**src/rtl/forward_ctrl_pkg.sv**
```systemverilog
// Shared constants for the EXE operand-forwarding controller: select encodings,
// the hard-wired zero register and the stall FSM state type.
package forward_ctrl_pkg;

  localparam logic [1:0] SEL_OPERAND = 2'd0;
  localparam logic [1:0] SEL_EXMEM   = 2'd1;
  localparam logic [1:0] SEL_MEMWB   = 2'd2;

  localparam logic [4:0] REG_ZERO    = 5'd0;

  typedef enum logic {
    RUN   = 1'b0,
    STALL = 1'b1
  } fwd_state_e;

endpackage

```
**src/rtl/forward_ctrl_match.sv**
```systemverilog
// Combinational forwarding match for one source operand against the EX and MEM
// shadow slots; also flags a hit on a load sitting in EX (load-use hazard).
module fwd_match
  import forward_ctrl_pkg::*;
#(
  parameter int REG_AW    = 5,
  parameter int NUM_SEL_W = 2
) (
  input  logic                 use_i,
  input  logic [REG_AW-1:0]    src_i,
  input  logic                 ex_valid_i,
  input  logic                 ex_reg_write_i,
  input  logic                 ex_mem_read_i,
  input  logic [REG_AW-1:0]    ex_write_reg_i,
  input  logic                 mem_valid_i,
  input  logic                 mem_reg_write_i,
  input  logic [REG_AW-1:0]    mem_write_reg_i,
  output logic [NUM_SEL_W-1:0] sel_o,
  output logic                 load_hit_o
);

  logic src_nz_s;
  logic ex_hit_s;
  logic mem_hit_s;

  // $0 is never forwarded; the nearer (EX) producer wins over MEM
  always_comb begin
    src_nz_s   = (src_i != REG_AW'(REG_ZERO));
    ex_hit_s   = use_i & src_nz_s & ex_valid_i & ex_reg_write_i & (ex_write_reg_i == src_i);
    mem_hit_s  = use_i & src_nz_s & mem_valid_i & mem_reg_write_i & (mem_write_reg_i == src_i);
    load_hit_o = ex_hit_s & ex_mem_read_i;
    if (ex_hit_s && !ex_mem_read_i) begin
      sel_o = NUM_SEL_W'(SEL_EXMEM);
    end else if (mem_hit_s) begin
      sel_o = NUM_SEL_W'(SEL_MEMWB);
    end else begin
      sel_o = NUM_SEL_W'(SEL_OPERAND);
    end
  end

endmodule

```
**src/rtl/forward_ctrl.sv**
```systemverilog
// ID->EXE forwarding controller: shadow EX/MEM slots, registered select codes,
// one-cycle load-use stall. Optional statistics counters under `FWD_STATS_EN.
module forward_ctrl
  import forward_ctrl_pkg::*;
#(
  parameter int REG_AW    = 5,
  parameter int NUM_SEL_W = 2,
  parameter int CNT_W     = 32
) (
  input  logic                 CLK,
  input  logic                 RESET,
  input  logic                 ID_Valid_IN,
  input  logic [REG_AW-1:0]    ID_RegA_IN,
  input  logic [REG_AW-1:0]    ID_RegB_IN,
  input  logic                 ID_UsesA_IN,
  input  logic                 ID_UsesB_IN,
  input  logic                 ID_StoreData_IN,
  input  logic [REG_AW-1:0]    ID_WriteReg_IN,
  input  logic                 ID_RegWrite_IN,
  input  logic                 ID_MemRead_IN,
  input  logic                 Pipe_Stall_IN,
  input  logic                 Flush_IN,
  output logic [NUM_SEL_W-1:0] RegA_Select_OUT,
  output logic [NUM_SEL_W-1:0] RegB_Select_OUT,
  output logic [NUM_SEL_W-1:0] MEM_Data_select_OUT,
  output logic                 Stall_ID_OUT,
  output logic                 Bubble_OUT
`ifdef FWD_STATS_EN
  ,
  output logic [CNT_W-1:0]     Stall_Count_OUT,
  output logic [CNT_W-1:0]     Fwd_Count_OUT
`endif
);

  fwd_state_e          state_q;
  logic                ex_valid_q, ex_reg_write_q, ex_mem_read_q;
  logic [REG_AW-1:0]   ex_write_reg_q;
  logic                mem_valid_q, mem_reg_write_q;
  logic [REG_AW-1:0]   mem_write_reg_q;

  logic [NUM_SEL_W-1:0] sel_a_s, sel_b_s, sel_m_s;
  logic                 lhit_a_s, lhit_b_s, lhit_m_s;
  logic                 hazard_s, advance_s, enter_s;

  fwd_match #(.REG_AW(REG_AW), .NUM_SEL_W(NUM_SEL_W)) u_match_a (
    .use_i(ID_Valid_IN & ID_UsesA_IN), .src_i(ID_RegA_IN),
    .ex_valid_i(ex_valid_q), .ex_reg_write_i(ex_reg_write_q),
    .ex_mem_read_i(ex_mem_read_q), .ex_write_reg_i(ex_write_reg_q),
    .mem_valid_i(mem_valid_q), .mem_reg_write_i(mem_reg_write_q),
    .mem_write_reg_i(mem_write_reg_q), .sel_o(sel_a_s), .load_hit_o(lhit_a_s)
  );

  fwd_match #(.REG_AW(REG_AW), .NUM_SEL_W(NUM_SEL_W)) u_match_b (
    .use_i(ID_Valid_IN & ID_UsesB_IN), .src_i(ID_RegB_IN),
    .ex_valid_i(ex_valid_q), .ex_reg_write_i(ex_reg_write_q),
    .ex_mem_read_i(ex_mem_read_q), .ex_write_reg_i(ex_write_reg_q),
    .mem_valid_i(mem_valid_q), .mem_reg_write_i(mem_reg_write_q),
    .mem_write_reg_i(mem_write_reg_q), .sel_o(sel_b_s), .load_hit_o(lhit_b_s)
  );

  fwd_match #(.REG_AW(REG_AW), .NUM_SEL_W(NUM_SEL_W)) u_match_m (
    .use_i(ID_Valid_IN & ID_StoreData_IN), .src_i(ID_RegB_IN),
    .ex_valid_i(ex_valid_q), .ex_reg_write_i(ex_reg_write_q),
    .ex_mem_read_i(ex_mem_read_q), .ex_write_reg_i(ex_write_reg_q),
    .mem_valid_i(mem_valid_q), .mem_reg_write_i(mem_reg_write_q),
    .mem_write_reg_i(mem_write_reg_q), .sel_o(sel_m_s), .load_hit_o(lhit_m_s)
  );

  // In STALL the load has moved to MEM, so no second stall is raised for it
  always_comb begin
    hazard_s     = ID_Valid_IN & (state_q == RUN) & (lhit_a_s | lhit_b_s | lhit_m_s);
    Stall_ID_OUT = hazard_s & ~Flush_IN;
    advance_s    = ~Pipe_Stall_IN;
    enter_s      = advance_s & ~Flush_IN & ~hazard_s;
  end

  // Shadow slots, stall FSM and registered select outputs
  always_ff @(posedge CLK or negedge RESET) begin
    if (!RESET) begin
      state_q             <= RUN;
      ex_valid_q          <= 1'b0;
      ex_reg_write_q      <= 1'b0;
      ex_mem_read_q       <= 1'b0;
      ex_write_reg_q      <= '0;
      mem_valid_q         <= 1'b0;
      mem_reg_write_q     <= 1'b0;
      mem_write_reg_q     <= '0;
      RegA_Select_OUT     <= '0;
      RegB_Select_OUT     <= '0;
      MEM_Data_select_OUT <= '0;
      Bubble_OUT          <= 1'b0;
    end else if (advance_s) begin
      mem_valid_q     <= ex_valid_q;
      mem_reg_write_q <= ex_reg_write_q;
      mem_write_reg_q <= ex_write_reg_q;
      if (enter_s) begin
        state_q             <= RUN;
        ex_valid_q          <= ID_Valid_IN;
        ex_reg_write_q      <= ID_Valid_IN & ID_RegWrite_IN;
        ex_mem_read_q       <= ID_Valid_IN & ID_MemRead_IN;
        ex_write_reg_q      <= ID_WriteReg_IN;
        RegA_Select_OUT     <= sel_a_s;
        RegB_Select_OUT     <= sel_b_s;
        MEM_Data_select_OUT <= sel_m_s;
        Bubble_OUT          <= ~ID_Valid_IN;
      end else begin
        // flush or load-use: a bubble enters EXE; flush always lands in RUN
        state_q             <= Flush_IN ? RUN : STALL;
        ex_valid_q          <= 1'b0;
        ex_reg_write_q      <= 1'b0;
        ex_mem_read_q       <= 1'b0;
        ex_write_reg_q      <= '0;
        RegA_Select_OUT     <= '0;
        RegB_Select_OUT     <= '0;
        MEM_Data_select_OUT <= '0;
        Bubble_OUT          <= 1'b1;
      end
    end else begin
      state_q <= state_q;
    end
  end

`ifdef FWD_STATS_EN
  logic stall_evt_s, fwd_evt_s;

  always_comb begin
    stall_evt_s = advance_s & ~Flush_IN & hazard_s;
    fwd_evt_s   = enter_s & ((sel_a_s | sel_b_s | sel_m_s) != '0);
  end

  // Saturating event counters, frozen together with the pipeline
  always_ff @(posedge CLK or negedge RESET) begin
    if (!RESET) begin
      Stall_Count_OUT <= '0;
      Fwd_Count_OUT   <= '0;
    end else begin
      if (stall_evt_s && (Stall_Count_OUT != '1)) begin
        Stall_Count_OUT <= Stall_Count_OUT + CNT_W'(1);
      end else begin
        Stall_Count_OUT <= Stall_Count_OUT;
      end
      if (fwd_evt_s && (Fwd_Count_OUT != '1)) begin
        Fwd_Count_OUT <= Fwd_Count_OUT + CNT_W'(1);
      end else begin
        Fwd_Count_OUT <= Fwd_Count_OUT;
      end
    end
  end
`endif

endmodule

```
**config.mk**
```make
export PLATFORM = ihp-sg13g2
export DESIGN_NAME = forward_ctrl
export DESIGN_NICKNAME = d
export VERILOG_FILES = /design/src/rtl/forward_ctrl_pkg.sv /design/src/rtl/forward_ctrl_match.sv /design/src/rtl/forward_ctrl.sv
export SDC_FILE = /design/constraint.sdc
export NUM_CORES = 1
export LEC_CHECK = 0
export ABC_AREA = 1
export BUFFER_PORTS_ARGS = -buffer_cell sg13g2_buf_2
export CAP_MARGIN = 10
export CELL_PAD_IN_SITES_DETAIL_PLACEMENT = 0
export CELL_PAD_IN_SITES_GLOBAL_PLACEMENT = 1
export CORE_MARGIN = 25
export CORE_UTILIZATION = 46
export DETAILED_ROUTE_END_ITERATION = 7
export PLACE_DENSITY = 0.84
export SLEW_MARGIN = 20
export SYNTH_ARGS = -nofsm -noshare
export SYNTH_HDL_FRONTEND = slang
export SYNTH_HIERARCHICAL = 1
export SYNTH_SLANG_ARGS = --single-unit
```
**constraint.sdc**
```tcl
create_clock -name CLK -period 1.7 [get_ports CLK]
set_input_delay 0.34 -clock CLK [delete_from_list [all_inputs] [get_ports CLK]]
set_output_delay 0.34 -clock CLK [all_outputs]
set_load 0.01 [all_outputs]
```
After elaboration in Yosys (flattened, before gate mapping)

Index checks and enable logic that the tools add are counted.
W data, S select, Z words.

Output and inout port bits: 8
Logic and storage cells: 79
Register bits after elaboration: 23
Input bits: 25

Muxes and demuxes: 16
Bitwise logic cells: 41
Reductions and logical operators: 6
Eq/ne operators: 4

Operator list:

| kind                | count |
|---|---|
| $and A1 B1 Y1       | 34 |
| $eq A5 B5 Y1        | 4 |
| $mux W2             | 9 |
| $reduce_bool A5 Y1  | 2 |
| $mux W1             | 6 |
| $mux W5             | 1 |
| $not A1 Y1          | 5 |
| $logic_and A1 B1 Y1 | 3 |
| $or A1 B1 Y1        | 2 |
| $logic_not A1 Y1    | 1 |

Logic depth before layout (Yosys ltp)

Gate-level depths: netlist of run 1.

Depth after elaboration: 12
Depth in mapped cells: 12
Depth with buffers taken out: 12

Hierarchy

Netlist of run 1, hierarchy kept.

By module, submodules not included:

| module       | cells each | area each (µm²) | seq. area each (µm²) | times used |
|---|---|---|---|---|
| forward_ctrl | 100        | 1761.8          | 1126.7               | 1 |
| fwd_match    | 38         | 368.3           | 0.0                  | 3 |

Worst setup path before layout of run 1

OpenSTA, ideal clock, no wires.

Kind: input-to-output
From: input ID_RegA_IN[2]
To: output Stall_ID_OUT
Buffers on the path: 0
Stages: 8
Required time: 1.360 ns
Path slack: 0.407 ns
Arrival time: 0.953 ns
Cells stage by stage: xor2_1 nor2_2 nand2_2 nor3_1 nor2_1 nand2_1 nand2_2 nor2_2

Word-level cells in the longest chain between the ends: 10
Elaborated cells on any way between the ends: 11
Those cells by class: eq/ne: 1; bitwise: 9; reduce/logical: 1

RTL lines:

| what                         | line                     | source |
|---|---|---|
| start: declaration           | forward_ctrl.sv:13       | `input logic [REG_AW-1:0] ID_RegA_IN,` |
| $reduce_bool A5 Y1           | forward_ctrl_match.sv:28 | `src_nz_s = (src_i != REG_AW'(REG_ZERO));` |
| $and A1 B1 Y1 (3 in series)  | forward_ctrl_match.sv:29 | `ex_hit_s = use_i & src_nz_s & ex_valid_i & ex_reg_write_i & (ex_write_reg_i == src_i);` |
| $and A1 B1 Y1 *              | forward_ctrl_match.sv:29 |  |
| $and A1 B1 Y1 *              | forward_ctrl_match.sv:31 | `load_hit_o = ex_hit_s & ex_mem_read_i;` |
| named net lhit_a_s           | forward_ctrl.sv:42       | `logic lhit_a_s, lhit_b_s, lhit_m_s;` |
| $or A1 B1 Y1 * (2 in series) | forward_ctrl.sv:71       | `hazard_s = ID_Valid_IN & (state_q == RUN) & (lhit_a_s \| lhit_b_s \| lhit_m_s);` |
| $and A1 B1 Y1 *              | forward_ctrl.sv:71       |  |
| $and A1 B1 Y1 *              | forward_ctrl.sv:72       | `Stall_ID_OUT = hazard_s & ~Flush_IN;` |
| end: declaration             | forward_ctrl.sv:26       | `output logic Stall_ID_OUT,` |

Mark *: on every way through the listed nets, which the timed path passes. The rest lies on a longest branch.

Worst setup path in the final report of run 1

From: register ex_reg_write_q
To: output Stall_ID_OUT

Word-level cells in the longest chain between the ends: 7
Elaborated cells on any way between the ends: 13
Those cells by class: bitwise: 13

RTL lines:

| what                        | line                     | source |
|---|---|---|
| start: declaration          | forward_ctrl.sv:36       | `logic ex_valid_q, ex_reg_write_q, ex_mem_read_q;` |
| start signal: assignment    | forward_ctrl.sv:99       | `ex_reg_write_q <= ID_Valid_IN & ID_RegWrite_IN;` |
| $and A1 B1 Y1 (2 in series) | forward_ctrl_match.sv:29 |  |
| $and A1 B1 Y1               | forward_ctrl_match.sv:31 |  |
| named net lhit_a_s          | forward_ctrl.sv:42       |  |
| $or A1 B1 Y1 (2 in series)  | forward_ctrl.sv:71       |  |
| $and A1 B1 Y1               | forward_ctrl.sv:71       |  |
| $and A1 B1 Y1               | forward_ctrl.sv:72       |  |

The timed path passes the listed nets, and every way through them passes these cells.

==> flow_metrics.tcl, run 1 <==
set metrics [dict create \
    clock_latency_ps 190 \
    num_tap_cells 0 \
    synth_cell_type_count 21 \
    yosys_most_used_dff "dfrbpq_1" \
    worst-endpoint-required_ps 1360 \
    grt_pass1_vias 1451 \
    first_iter_violations 57 \
    drv_fanout 0 \
    synth.most_common_cell "nand2_1" \
    area_growth_pct 13.4 \
    htree_levels 2 \
    dieArea_um2 16600 \
    cts_buffers 5 \
    fin_tns_setup_ps 0 \
    finalCriticalPeriod_ps 1520 \
    viasPerCell 5.16 \
    synth_seq_area_share_pct 39.3 \
    drt-total-wl_um 5280 \
    drv_cap 0 \
    yosysTopAreaCellShare_pct 39.3 \
    setup_viol 0 \
    place_area_um2 3170 \
    cp.arrival_ps 1180 \
    hold_class "reg2reg" \
    diodes 0 \
    fmax_mhz 657 \
    wire_per_inst_um 20.6 \
    ir_worst_vdd_mv 3.92 \
    grt_use_total_pct 4.68 \
    worst_clock_skew_ps 2.40 \
    placed_cells 250 \
    cp-start-kind "flop" \
    cp_max_fo 5 \
    cts_tree "done" \
    portBuffers 32 \
    clk_pin_slew_worst_paths_ps 40 \
    route.vias.total 1320 \
    rows 20 \
    cts.sinks 23 \
    path_class "reg2out" \
    worst_pin_slew_ps 228 \
    dr.pass1.iters 4 \
    yosys.area.top_type "dfrbpq_1" \
    finalHoldViolCount 0 \
    nFillCells 347 \
    gr-total-overflow 0 \
    avgSynthCellArea_um2 13.4 \
    layoutNonFillerInstCount 256 \
    final_nets 282 \
    drive_above_1_share_pct 25.0 \
    synth_common_cells "39 x nand2_1, 36 x inv_1, 23 x dfrbpq_1" \
    rsz0062_at_grt "no" \
    root_buffer "buf_4" \
    p_per_area_nw_per_um2 360 \
    status "finished clean" \
    ys_ff_latch 23 \
    clockBufferDepth 2 \
    yosysWarnings 6 \
    power_mw 1.17 \
    syn_inst 214 \
    grt_first_pass_wirelength_um 8530 \
    syn_nets 239 \
    p_leak_nw 180 \
    initial_core_util_pct 48.5 \
    drtAntennaViolNets 0 \
    slew_viol_final 0 \
    place.gp.congestion 0.487 \
    fp.dieH_um 129 \
    netlist_area_um2 2870 \
    cp-end-kind "primary output" \
    final.period_utilization_pct 89.6 \
    final_area_um2 3250 \
    die_x_um 129 \
    hold_ws_ps 292 \
    io_pins 33 \
    hpwlAfterDp_um 4510 \
    drc 0 \
    fp.coreArea_um2 5910 \
    synthTopCellsByArea "dfrbpq_1 39%, nand2_1 9.9%, xor2_1 9.1%, inv_1 6.8%, o21ai_1 5.7%" \
    slew_headroom_pct 90.9 \
    antenna_found_initial 0 \
    grt_max_degree 9 \
    cts_hold_buf 0 \
]
==> what timing repair did <==
item / CTS / global route
resized for setup: 0 / 1
endpoints found under the hold margin: 0 / 0
setup buffers: 0 / 0
setup endpoints to repair: 0 / 1
==> metrics by stage <==
step	util (%)	setup slack (ps)
finish	54.9	177
detailed placement	53.6	164
floorplan	-	407
CTS	54.9	121
global placement	53.6	157
global route	54.9	23.4
==> routing by layer <==
metal | share of wire (%) | vias to the layer above | track usage, % | wire length (um)
Metal5 | 0 | - | 0 | 0
Metal4 | 0.27 | 0 | 0 | 14
Metal2 | 51 | 556 | 11.0 | 2680
Metal3 | 49 | 2 | 8.06 | 2590
Metal1 | - | 762 | - | -
==> layout by cell type, fill, tap and decap left out, types with 7 or more instances in the layout <==
cell type  instances
nand2_2            8
buf_2             32
buf_1              7
nand3_1           11
nor2_2             8
o21ai_1           18
nand2_1           39
dfrbpq_1          22
nor2b_1            7
nor2_1            11
xor2_1            18
inv_1             37
==> report_power, final <==
part	internal, mW	total, mW	switching, mW
clock network	0.110	0.219	0.109
logic	0.0743	0.153	0.0785
registers	0.767	0.797	0.0296
==> sequential cells by signal (all words and copies together) (netlist names), 2 cells and up <==
name,cells
ex_write_reg_q,5
mem_write_reg_q,5
MEM_Data_select_OUT,2
RegA_Select_OUT,2
RegB_Select_OUT,2
==> critical path, stage by stage (launching register included) <==
cell	delay, ps
dfrbpq_1	250
nand2_2	70
inv_1	40
nand2_1	60
nor2_2	60
nand2_2	70
nor3_1	110
nor2_1	60
nand2_1	50
nand2_2	70
nor2_2	60
buf_2	90
==> path summary, 6_finish.rpt <==
check	to	from	slack [ps]	depth (start not counted)
max	Stall_ID_OUT	ex_reg_write_q$_DFFE_PN0N_	180	11
min	RegB_Select_OUT[1]$_DFFE_PN0N_	RegB_Select_OUT[1]$_DFFE_PN0N_	290	2
max reg2reg	Bubble_OUT$_DFFE_PN0N_	ex_reg_write_q$_DFFE_PN0N_	440	12
min reg2reg	RegB_Select_OUT[1]$_DFFE_PN0N_	RegB_Select_OUT[1]$_DFFE_PN0N_	290	2
max in group asynchronous	RegB_Select_OUT[1]$_DFFE_PN0N_	RESET	1030	2
min in group asynchronous	state_q$_DFFE_PN0N_	RESET	380	1
==> cell families after synthesis <==
family | Yosys count | share of synthesized area (%)
xor+xnor | 21 | 10.6
mux | 2 | 1.27
simple gates | 105 | 32.5
flops | 23 | 39.3
compound gates | 24 | 8.16
buf+inv | 39 | 8.16
==> cell type report <==
class / count / area (um^2) / share of cell area (%)
timing repair buffer: 39 / 341 / 10.5
multi-input combinational: 152 / 1510 / 46.3
sequential: 23 / 1130 / 34.7
clock buffer: 5 / 72.6 / 2.23
clock inverter: 1 / 5.44 / 0.168
inverter: 36 / 196 / 6.03
No activity file was read; power rests on OpenSTA's default activity.
==> run 2: changes to the inputs <==
- ABC_AREA: 1 -> unset
- CORE_UTILIZATION: 46 -> 47
==> run 2 against run 1 <==
Compared with the run above: via count down 0.38%; synthesized cell count down 26%; flip-flop and latch count unchanged; setup slack worse by 98 ps; sequential share of layout area up 1.4 points; critical path depth down 3; combinational power about the same; register-to-register slack worse by 170 ps; clock power up 5%; count of clock-buffer cells in the layout unchanged; routed wire length up 11%; clock skew up 2.4 ps; critical path type is now in2out; largest cell class unchanged; highest routed layer unchanged.
==> flow_metrics.tcl, run 2 <==
set metrics [dict create \
    synthTopCellsByArea "dfrbpq_1 43%, xnor2_1 8.3%, o21ai_1 7.9%, xor2_1 6.6%, mux2_1 5.5%" \
    gr-total-overflow 0 \
    syn_inst 158 \
    route.vias.total 1315 \
    cp-end-kind "primary output" \
    cts_tree "done" \
    wire_per_inst_um 28.0 \
    path_common_cell "buf_2" \
    num_tap_cells 0 \
    setup_viol 0 \
    worst_pin_slew_ps 236 \
    top_regs "ex_write_reg_q: 5 flops, mem_write_reg_q: 5 flops" \
    drv_cap 0 \
    initial_core_util_pct 49.3 \
    ys_ff_latch 23 \
    synth_seq_area_share_pct 42.7 \
    worst_clock_skew_ps 4.82 \
    drt-total-wl_um 5850 \
    drtAntennaViolNets 0 \
    mostFrequentLayoutCell "buf_2" \
    die_x_um 125 \
    clk_pin_slew_worst_paths_ps 40 \
    nFillCells 298 \
    first_iter_violations 47 \
    fp.dieH_um 125 \
    dieArea_um2 15600 \
    rows 19 \
    p_per_area_nw_per_um2 379 \
    critPathSlowestCell "nand4_1" \
    dr.pass1.iters 4 \
    multiInputGateArea_um2 1470 \
    cp_max_fo 6 \
    ir_worst_vdd_mv 1.56 \
    antenna_found_initial 0 \
    finalHoldViolCount 0 \
    viasPerCell 6.29 \
    rsz0062_at_grt "no" \
    grt_first_pass_wirelength_um 9120 \
    area_growth_pct 18.4 \
    portBuffers 32 \
    drive_above_1_share_pct 22.5 \
    io_pins 33 \
    yosys_most_used_dff "dfrbpq_1" \
    synth_cell_type_count 25 \
    netlist_area_um2 2640 \
    hpwlAfterDp_um 4680 \
    avgSynthCellArea_um2 16.7 \
    cpPeakStageDelay_ps 190 \
    drc 0 \
    clockBufferDepth 2 \
    yosysTopAreaCellShare_pct 42.7 \
    finalCriticalPeriod_ps 1620 \
    p_leak_nw 152 \
    place.gp.congestion 0.513 \
    most-common-layout-cells "32 x buf_2, 23 x o21ai_1, 22 x dfrbpq_1" \
    yosysWarnings 6 \
    final.period_utilization_pct 95.4 \
    grt_use_total_pct 5.24 \
    htree_levels 2 \
    root_buffer "buf_4" \
    r2r_setup_slack_ps 270 \
    grt_max_degree 9 \
    cp-start-kind "input port" \
    cp.arrival_ps 1280 \
    hold_ws_ps 297 \
    final_nets 235 \
    slew_headroom_pct 90.6 \
    yosys.area.top_type "dfrbpq_1" \
    hold_class "reg2reg" \
    grt_pass1_vias 1398 \
    syn_nets 183 \
    clock_latency_ps 190 \
    fp.coreArea_um2 5340 \
    seq_area_um2 1130 \
    cts_hold_buf 0 \
    synth_common_cells "23 x dfrbpq_1, 23 x o21ai_1, 15 x nand2_1, 15 x xnor2_1, 14 x nand2b_1" \
    fin_tns_setup_ps 0 \
    path_class "in2out" \
    path_cells "buf_2 -> xnor2_1 -> nand4_1 -> nor4_2 -> nor3_2 -> or2_2 -> nor2_1 -> buf_2" \
    worst-endpoint-required_ps 1360 \
    cts_buffers 5 \
    cts.sinks 23 \
    slew_viol_final 0 \
    drv_fanout 0 \
    diodes 0 \
    status "finished clean" \
    fmax_mhz 617 \
]
run 2: changes by cell type in the layout (fill, tap and decap cells not counted), sizes merged, moves of 9 or more:
| cell | delta |
|---|---|
| inv | -32 |
| nand2 | -32 |
| nor2 | -17 |
| xnor2 | +12 |
| buf | +11 |
| nor2b | -10 |
| nand2b | +9 |
| nor4 | +9 |
run 2: area by class of cell:
type | count | area share (%)
clock buffer | 5 | 2.32
timing repair buffer | 50 | 13.5
clock inverter | 1 | 0.174
sequential | 23 | 36.1
multi-input combinational | 126 | 47.2
inverter | 4 | 0.697
run 2: metrics by stage:
| step | instances | area (um^2) | worst slack [ps] | utilization, % | total power, mW |
|---|---|---|---|---|---|
| final | 209 | 3120 | 78.6 | 58.4 | 1.18 |
| after floorplan | 158 | 2640 | 274 | - | 0.894 |
| after detailed placement | 202 | 3000 | 17.6 | 56.2 | 0.960 |
| after global placement | 202 | 3000 | 45.3 | 56.2 | 0.952 |
| after global routing | 209 | 3120 | 15.1 | 58.4 | 1.23 |
| after CTS | 208 | 3090 | 15.9 | 57.9 | 1.19 |
run 2: worst max-delay path, delay by kind of cell:
kind / cells / cell delay (ps)
simple gates: 5 / 620
buf+inv: 2 / 200
xor+xnor: 1 / 110
run 2: power by group:
group	total, mW	internal (mW)	switching (mW)
clock network	0.229	0.110	0.119
registers	0.801	0.768	0.0330
logic	0.155	0.0794	0.0753
run 2: metal layers:
metal / vias to the layer above / track usage, % / wire length, um
Metal2: 601 / 13.0 / 3070
Metal5: - / 0 / 0
Metal1: 673 / - / -
Metal4: 0 / 0.445 / 228
Metal3: 41 / 8.17 / 2550
run 2: final timing paths:
kind / start / endpoint / cells after the start
worst max register to register: ex_write_reg_q[1]$_DFFE_PN0N_ / RegA_Select_OUT[1]$_DFFE_PN0N_ / 8
worst min register to register: MEM_Data_select_OUT[0]$_DFFE_PN0N_ / MEM_Data_select_OUT[0]$_DFFE_PN0N_ / 2
worst max-delay path: ID_RegB_IN[4] / Stall_ID_OUT / 8
worst min-delay path: MEM_Data_select_OUT[0]$_DFFE_PN0N_ / MEM_Data_select_OUT[0]$_DFFE_PN0N_ / 2
min in group asynchronous: RESET / MEM_Data_select_OUT[1]$_DFFE_PN0N_ / 1
max in group asynchronous: RESET / Bubble_OUT$_DFFE_PN0N_ / 2
run 2: timing repair:
| item | CTS | global route |
|---|---|---|
| gates resized for setup | 1 | 3 |
| setup buffers | 0 | 1 |
| setup endpoints to repair | 1 | 1 |
| pin swaps | 0 | 1 |
run 2: cell families after synthesis:
logic type / after synthesis / synth area share (%)
XOR/XNOR: 27 / 14.9
AND/OR/NAND/NOR: 68 / 26.4
AO/OA/AOI/OAI: 23 / 7.91
buffers and inverters: 9 / 2.62
flip-flops: 23 / 42.7
multiplexers: 8 / 5.51
